$ cat config.mk
export PLATFORM = asap7
export DESIGN_NAME = frame_capture_seq
export DESIGN_NICKNAME = d
export VERILOG_FILES = /design/src/rtl/frame_capture_seq.sv
export SDC_FILE = /design/constraint.sdc
export NUM_CORES = 1
export LEC_CHECK = 0
export BUFFER_PORTS_ARGS = -buffer_cell BUFx4_ASAP7_75t_R
export CORE_MARGIN = 1.5
export CORE_UTILIZATION = 45
export CORNER = WC
export DETAILED_ROUTE_END_ITERATION = 6
export GPL_ROUTABILITY_DRIVEN = 0
export GPL_TIMING_DRIVEN = 0
export SETUP_SLACK_MARGIN = 5.0
export SYNTH_ARGS = -nofsm -noshare
export SYNTH_HDL_FRONTEND = slang
export SYNTH_SLANG_ARGS = --single-unit
$ cat constraint.sdc
# times in ps, capacitances in fF
create_clock -name clk -period 845 [get_ports clk]
set_input_delay 42.25 -clock clk [delete_from_list [all_inputs] [get_ports clk]]
set_output_delay 42.25 -clock clk [all_outputs]
set_load 2 [all_outputs]
$ cat src/rtl/frame_capture_seq.sv
// Frame-capture sequencer: resets and settles the pixel FIFO, pulses FRAME_REQ to the
// imager, then gates pixel writes and counts pixels per frame across multi-frame bursts.
module frame_capture_seq #(
    parameter int STALL_CYCLES     = 32768,
    parameter int REQ_PULSE_CYCLES = 4,
    parameter int PIXELS_PER_FRAME = 315392,
    parameter int PIX_CNT_W        = 20,
    parameter int FRAMES_W         = 8,
    parameter int TIMEOUT_CYCLES   = 1048575
) (
    input  logic                clk,
    input  logic                rst_n,
    input  logic                pc_image_req,
    input  logic [FRAMES_W-1:0] num_frames,
    input  logic                abort,
    input  logic                pix_valid,
    input  logic                fifo_full,
    output logic [3:0]          state,
    output logic                frame_req_out,
    output logic                wr_reset,
    output logic                rd_reset,
    output logic                fifo_wr_en,
    output logic                busy,
    output logic                done,
    output logic [FRAMES_W-1:0] frames_done,
    output logic                overflow,
    output logic                timeout_err
);

    localparam logic [3:0] S_IDLE       = 4'd0;
    localparam logic [3:0] S_FIFO_RESET = 4'd1;
    localparam logic [3:0] S_STALL_FIFO = 4'd2;
    localparam logic [3:0] S_FRAME_REQ  = 4'd3;
    localparam logic [3:0] S_WAIT_DATA  = 4'd4;
    localparam logic [3:0] S_CAPTURE    = 4'd5;
    localparam logic [3:0] S_DONE       = 4'd6;
    localparam logic [3:0] S_ERROR      = 4'd7;

    localparam int STALL_W = $clog2(STALL_CYCLES + 1);
    localparam int PULSE_W = $clog2(REQ_PULSE_CYCLES + 1);
    localparam int TMO_W   = $clog2(TIMEOUT_CYCLES + 1);

    localparam logic [STALL_W-1:0]   STALL_LAST = STALL_W'(STALL_CYCLES - 1);
    localparam logic [PULSE_W-1:0]   PULSE_LAST = PULSE_W'(REQ_PULSE_CYCLES - 1);
    localparam logic [TMO_W-1:0]     TMO_LAST   = TMO_W'(TIMEOUT_CYCLES - 1);
    localparam logic [PIX_CNT_W-1:0] PIX_LAST   = PIX_CNT_W'(PIXELS_PER_FRAME - 1);

    logic [3:0]           state_next;
    logic                 pc_req_q;
    logic                 req_armed;
    logic                 req_rise;
    logic [STALL_W-1:0]   stall_cnt;
    logic [PULSE_W-1:0]   pulse_cnt;
    logic [TMO_W-1:0]     tmo_cnt;
    logic [PIX_CNT_W-1:0] pix_cnt;
    logic [FRAMES_W-1:0]  frames_target;
    logic [FRAMES_W:0]    frames_after;
    logic                 more_frames;
    logic                 capturing;
    logic                 pix_hit;
    logic                 frame_end;

    // req_armed blocks a request that was already high when reset was released
    assign req_rise     = pc_image_req & ~pc_req_q & req_armed;
    assign capturing    = (state == S_WAIT_DATA) || (state == S_CAPTURE);
    assign frames_after = {1'b0, frames_done} + (FRAMES_W + 1)'(1);
    assign more_frames  = frames_after < {1'b0, frames_target};
    assign busy         = (state != S_IDLE);
    assign fifo_wr_en   = capturing & pix_valid & ~fifo_full & ~abort;

    always_comb begin
        state_next = state;
        pix_hit    = 1'b0;
        frame_end  = 1'b0;
        if ((state != S_IDLE) && abort) begin
            state_next = S_IDLE;
        end else begin
            case (state)
                S_IDLE:       if (req_rise) state_next = S_FIFO_RESET;
                S_FIFO_RESET: if (!pc_image_req) state_next = S_STALL_FIFO;
                S_STALL_FIFO: if (stall_cnt == STALL_LAST) state_next = S_FRAME_REQ;
                S_FRAME_REQ:  if (pulse_cnt == PULSE_LAST) state_next = S_WAIT_DATA;
                S_WAIT_DATA, S_CAPTURE: begin
                    if (pix_valid) begin
                        pix_hit    = 1'b1;
                        state_next = S_CAPTURE;
                        if (pix_cnt == PIX_LAST) begin
                            frame_end  = 1'b1;
                            state_next = more_frames ? S_FRAME_REQ : S_DONE;
                        end
                    end else if ((state == S_WAIT_DATA) && (tmo_cnt == TMO_LAST)) begin
                        state_next = S_ERROR;
                    end
                end
                S_DONE:       state_next = S_IDLE;
                S_ERROR:      state_next = S_IDLE;
                default:      state_next = S_IDLE;
            endcase
        end
    end

    // Pulse outputs are registered from the next state so they align with the state itself
    always_ff @(posedge clk or negedge rst_n) begin
        if (!rst_n) begin
            state         <= S_IDLE;
            pc_req_q      <= 1'b0;
            req_armed     <= 1'b0;
            frame_req_out <= 1'b0;
            wr_reset      <= 1'b0;
            rd_reset      <= 1'b0;
            done          <= 1'b0;
            stall_cnt     <= '0;
            pulse_cnt     <= '0;
            tmo_cnt       <= '0;
            pix_cnt       <= '0;
            frames_target <= '0;
            frames_done   <= '0;
            overflow      <= 1'b0;
            timeout_err   <= 1'b0;
        end else begin
            state         <= state_next;
            pc_req_q      <= pc_image_req;
            if (!pc_image_req) begin
                req_armed <= 1'b1;
            end
            frame_req_out <= (state_next == S_FRAME_REQ);
            wr_reset      <= (state_next == S_FIFO_RESET);
            rd_reset      <= (state_next == S_FIFO_RESET);
            done          <= (state_next == S_DONE);

            stall_cnt <= (state == S_STALL_FIFO) ? stall_cnt + STALL_W'(1) : '0;
            pulse_cnt <= (state == S_FRAME_REQ)  ? pulse_cnt + PULSE_W'(1) : '0;
            tmo_cnt   <= (state == S_WAIT_DATA)  ? tmo_cnt + TMO_W'(1)     : '0;

            if (!capturing || frame_end) begin
                pix_cnt <= '0;
            end else if (pix_hit) begin
                pix_cnt <= pix_cnt + PIX_CNT_W'(1);
            end

            if ((state == S_IDLE) && req_rise) begin
                frames_target <= (num_frames == '0) ? FRAMES_W'(1) : num_frames;
                frames_done   <= '0;
                overflow      <= 1'b0;
                timeout_err   <= 1'b0;
            end else begin
                if (frame_end) begin
                    frames_done <= frames_after[FRAMES_W-1:0];
                end
                if (pix_hit && fifo_full) begin
                    overflow <= 1'b1;
                end
                if ((state == S_WAIT_DATA) && (state_next == S_ERROR)) begin
                    timeout_err <= 1'b1;
                end
            end
        end
    end

endmodule

# Word level (Yosys, flattened, before mapping)
# Index checks and enable logic that the tools add are counted.
word_totals:
  register_bits: 86
  latch_bits: 0
  ramBits: 0
  mem_bits_ro: 0
  out_inout_bits: 20
  memories: 0
classes:
  n_addsub: 5
  multipliers: 0
  n_div: 0
  n_lt_le_gt_ge: 1
  n_eq_ne: 13
  shift: 0
  n_mux: 29
  bitwise: 8
  reduce_logical: 16
op_table:
  columns: ["cell", "count"]
  rows:
  - ["2-to-1 mux 20 bit", 3]
  - ["adder 20 x 1 -> 20 bit, second input constant", 2]
  - ["2-to-1 mux 4 bit", 7]
  - ["2-to-1 mux 8 bit", 3]
  - ["== test 20 x 19 -> 1 bit, second input constant", 1]
  - ["== test 20 bit, second input constant", 1]
  - ["one-hot mux 4 bit (5 select lines)", 1]
  - ["adder 16 x 1 -> 16 bit, second input constant", 1]
  - ["== test 16 x 15 -> 1 bit, second input constant", 1]
  - ["== test 4 x 3 -> 1 bit, second input constant", 4]
  - ["2-to-1 mux 16 bit", 1]
  - ["== test 4 x 2 -> 1 bit, second input constant", 3]
  - ["2-to-1 mux 1 bit", 11]
  - ["adder 8 x 1 -> 9 bit, second input constant", 1]
  - ["less-than comparator 9 x 8 -> 1 bit", 1]
  - ["2-to-1 mux 3 bit", 3]
  - ["== test 4 x 1 -> 1 bit, second input constant", 2]
  - ["logical NOT 8 bit", 1]
  - ["nonzero test 2 bit", 4]
  - ["bitwise AND 1 bit", 5]
  - ["logical AND 1 bit", 5]
  - ["logical NOT 4 bit", 1]
  - ["nonzero test 4 bit", 1]
  - ["adder 3 x 1 -> 3 bit, second input constant", 1]
  - ["other kinds (5)", 8]

# Logic depth before layout (Yosys ltp)
logic_depth:
  word_depth: 11
  mapped_depth: 10

# Least setup slack after synthesis
# OpenSTA, ideal clock, no wires.
synth_path:
  kind: "reg2reg"
  from: "reg tmo_cnt[0]"
  to: "reg tmo_cnt[19]"
  setup_ps: 33.4
  arrival_time_ps: 633.7
  required_ps: 811.6
  path_slack_ps: 177.9
  path_stages_with_launch: 9
  path_buffers: 0
  synth_period_minus_slack_ps: 667.1
  cell_sequence: "DFFASRHQNx1 OR5x1 OR4x1 OR4x1 OR3x1 OR3x1 OR3x1 XOR2x2 AND2x4"
synth_between:
  elab_chain_len: 2
synth_rtl:
  columns: ["item", "line_no", "rtl"]
  rows:
  - ["start: declaration", "54", "logic [TMO_W-1:0] tmo_cnt;"]
  - ["start signal: assignment", "133", "tmo_cnt <= (state == S_WAIT_DATA) ? tmo_cnt + TMO_W'(1) : '0;"]
  - ["adder 20 x 1 -> 20 bit", "133", null]
  - ["2-to-1 mux 20 bit", "133", null]
# Every way passes these cells.
# A chain may end at the register's enable or synchronous reset.

# Final worst setup path
# Ends and elaborated chain as after synthesis.

==> results.txt <==
The endpoint required time on the critical path is 915 ps. The floorplan step defined a core boundary enclosing 142 sq um. Wires add up to 1.17 mm. Counting the buffers created by CTS gives 9. TritonCTS built the clock tree.

The routed via count divided by cell count came out at 6.55. After clock tree synthesis, the clock-pin slew on the worst setup and hold paths is 39 ps. The maximum clock insertion buffer count came out at 2. The site row count came out at 44. Detailed placement finished with a half-perimeter wire length of 841 um. The layout filler cell count is 781.

The level count of the clock H-tree came out at 3. In this run the tightest slew margin relative to its limit is 65.2%. The worst supply voltage drop on vdd is 0.000787 V. The count of nets after finishing came out at 590.

The async set-reset flop share out of synthesis is 100%. The count of maximum capacitance violations came out at 0. The clock latency at the later pin of the worst-skew pair came out at 95 ps. The final hold violation count is 0. The worst register-to-register path has a depth of 8.

The final setup skew is 6.70 ps. The pre-antenna-repair detailed-routing pass consisted of 3 iterations. Sorting the synthesized cells by how often they occur yields DFFASRHQNx1, AND3x1, NAND2x1, OR3x1, INVx1.

The destination of the worst register-to-register timing path is tmo_cnt[19]. The worst setup path is launched from a flop. The category of the most critical setup path is flop to flop. The top fanout value on the critical path came out at 7. The run finished with clean final reports. The count of nets left with antenna violations once routing finished came out at 0. The pin count of the biggest net entering global routing is 86. The end point of the worst hold path is overflow. The tree is rooted in a BUFx4. The power density normalized to cell area came out at 2420 nW/um^2. Once the clock tree was built, the resizer swapped 0 gates to a different size. The cell with the most instances after synthesis is DFFASRHQNx1. For flop-to-flop paths, the worst setup slack is 139 ps.

The die width is 15.0 um. In the synthesized netlist the dominant register cell turns out to be DFFASRHQNx1. The leakage power is 807 nW. The slew at the pin closest to its max-slew limit is 112 ps. The die span in y came out at 15.0 um. The synthesis-stage register bit count is 85. The total M3 wirelength after detailed routing came out at 591 um. The total M4 wirelength after detailed routing is 47 um. The final count of pins violating max slew is 0. The critical path endpoint category is a flop. The detailed-route DRC error count came out at 0.

The routed length per instance is 1.75 um. The setup total negative slack came out at 0 ps. The worst setup slack before clock tree synthesis is 144 ps. The die area came out at 226 sq um. The number of global-route vias before repair is 4,043. The largest total area in the synthesized netlist belongs to DFFASRHQNx1.

The worst flop-to-flop path startpoint is tmo_cnt[0]. The worst hold path begins at fifo_full. CTS saw 85 sinks. The first global-routing pass estimated 1.90 mm of wire. The data arrival time of the worst path came out at 776 ps.

The routed length on M2 is 496 um. The count of unique library cells instantiated by Yosys is 33. The share of the yosys chip area belonging to registers came out at 49.3%.

Of the post-synthesis cell area, the dominant cell type holds 49.3%. Counting every instance in the synthesized netlist gives 436. Setup repair after global routing left no endpoint under its margin.

The share of layout cells above drive strength 1 is 26.9%. The synthesized area per cell is 0.150 sq um. The count of routing violations after the opening detailed-route iteration is 129. In the post-synthesis netlist, the biggest area contributors are DFFASRHQNx1, AND3x1, NAND2x1, OR3x1, XOR2x2. Compared with the post-synthesis result, the final layout area differs by 19.3%. The global-route usage over all layers is 6.42%. The minimum clock period after layout is 706 ps. After global routing the overflow that remains totals 0. Buffers placed on the I/O ports in this run total 32. The number of cells on the worst hold path is 3. The effective utilization at floorplan came out at 45.9%. The upper clock frequency limit came out at 1420 MHz. The repair_antennas step left the layout with diodes totalling 0. The min-delay analysis places its worst path in the category input port to flop. The worst setup margin came out at 139 ps. The cell area after technology mapping came out at 65.3 sq um. For this design the top-level I/O count stands at 34. The setup violation total in the final timing report came out at 0.

For this run, the number of Yosys warnings is 1. The ratio of final minimum period to clock period came out at 83.5%. The via count is 4,382.
[kinds of logic after synthesis]
logic type               after synthesis  synth area share, %
AO/OA/AOI/OAI                         63                 10.9
other                                  2                0.134
adder cells (fa/ha/maj)                2                0.402
buffers and inverters                 46                 3.86
flip-flops                            85                 49.3
XOR/XNOR                              18                 4.42
AND/OR/NAND/NOR                      220                 31.0
[power breakdown]
group          total [mW]  switching [mW]  internal [mW]
combinational      0.0575          0.0278         0.0291
clock              0.0554          0.0311         0.0242
sequential         0.0756         0.00819         0.0672
total               0.188          0.0671          0.121
[how the worst max path moves through the flow]
stage / from / to / slack [ps] / cells after the start
2_1_floorplan: tmo_cnt[0] / tmo_cnt[19] / 178 / 8
3_3_place_gp: tmo_cnt[0] / tmo_cnt[19] / 150 / 8
3_5_place_dp: tmo_cnt[0] / tmo_cnt[19] / 144 / 8
4_1_cts: tmo_cnt[0] / tmo_cnt[19] / 140 / 8
5_1_grt: tmo_cnt[0] / tmo_cnt[19] / 120 / 8
6_report: tmo_cnt[0] / tmo_cnt[19] / 139 / 8
[routing by layer]
metal / vias to the layer above / part of all wire, % / GRT usage [%]
M7: - / 0 / 0
M6: 0 / 0 / 0
M5: 0 / 3.3 / 2.35
M4: 38 / 4.0 / 1.47
M3: 136 / 50 / 12.8
M2: 2513 / 42 / 14.7
M1: 1695 / - / -
[flip-flops by register name (all words and copies together), names as in the netlist]
name           count
done               1
frame_req_out      1
frames_done        8
frames_target      8
overflow           1
pc_req_q           1
pix_cnt           20
pulse_cnt          3
rd_reset           1
req_armed          1
stall_cnt         16
state              3
timeout_err        1
tmo_cnt           20
[cells in the final DEF (no fill, tap or decap), types with 3 or more instances in the layout]
cell and instances:
AND2x2 19, AND3x1 62, AND4x1 4, AO21x1 19, AO221x1 3, AO22x1 3, AOI21x1 3, BUFx2 30
BUFx4 41, DFFASRHQNx1 85, INVx1 28, NAND2x1 37, NOR2x1 16, NOR3x1 5, OA211x2 4, OA21x2 9
OAI21x1 17, OR2x2 21, OR3x1 34, OR4x1 14, OR5x1 3, TIEHIx1 85, XNOR2x2 5, XOR2x2 13
[per-stage QoR]
step                cells  total power [mW]  hold WS, ps  utilization (%)  instance area (sq um)
floorplan             520             0.119         14.0                -                   69.0
global placement      640             0.133         67.0             52.5                   74.8
detailed placement    640             0.134         67.4             52.5                   74.8
CTS                   664             0.189         9.41             54.1                   77.0
global route          669             0.197         4.13             54.7                   77.9
finish                669             0.188         13.2             54.7                   77.9
[final cells by class]
| class | count | area [sq um] | share of cell area (%) |
|---|---|---|---|
| inverters | 29 | 1.28 | 1.65 |
| well taps | 88 | 2.57 | 3.29 |
| clock inverters | 3 | 0.233 | 0.299 |
| plain buffers | 17 | 1.24 | 1.59 |
| repair buffers | 45 | 4.71 | 6.05 |
| tie cells | 86 | 3.76 | 4.83 |
| clock buffers | 13 | 1.41 | 1.82 |
| flip-flops and latches | 85 | 32.2 | 41.4 |
| multi-input cells | 303 | 30.5 | 39.1 |
[critical path: stages, from the launching register on]
cell and delay, ps:
DFFASRHQNx1 122, OR5x1 112, OR4x1 94, OR4x1 82, OR3x1 67, OR3x1 65, OR3x1 57, XOR2x2 54
AND2x4 26
[timing repair]
item | 4_1_cts | 5_1_grt
setup buffers | 0 | 0
endpoints found under the setup margin | 0 | 0
hold buffers | 8 | 3
hold endpoints to repair | 8 | 16
(Power assumes the default switching activity.)
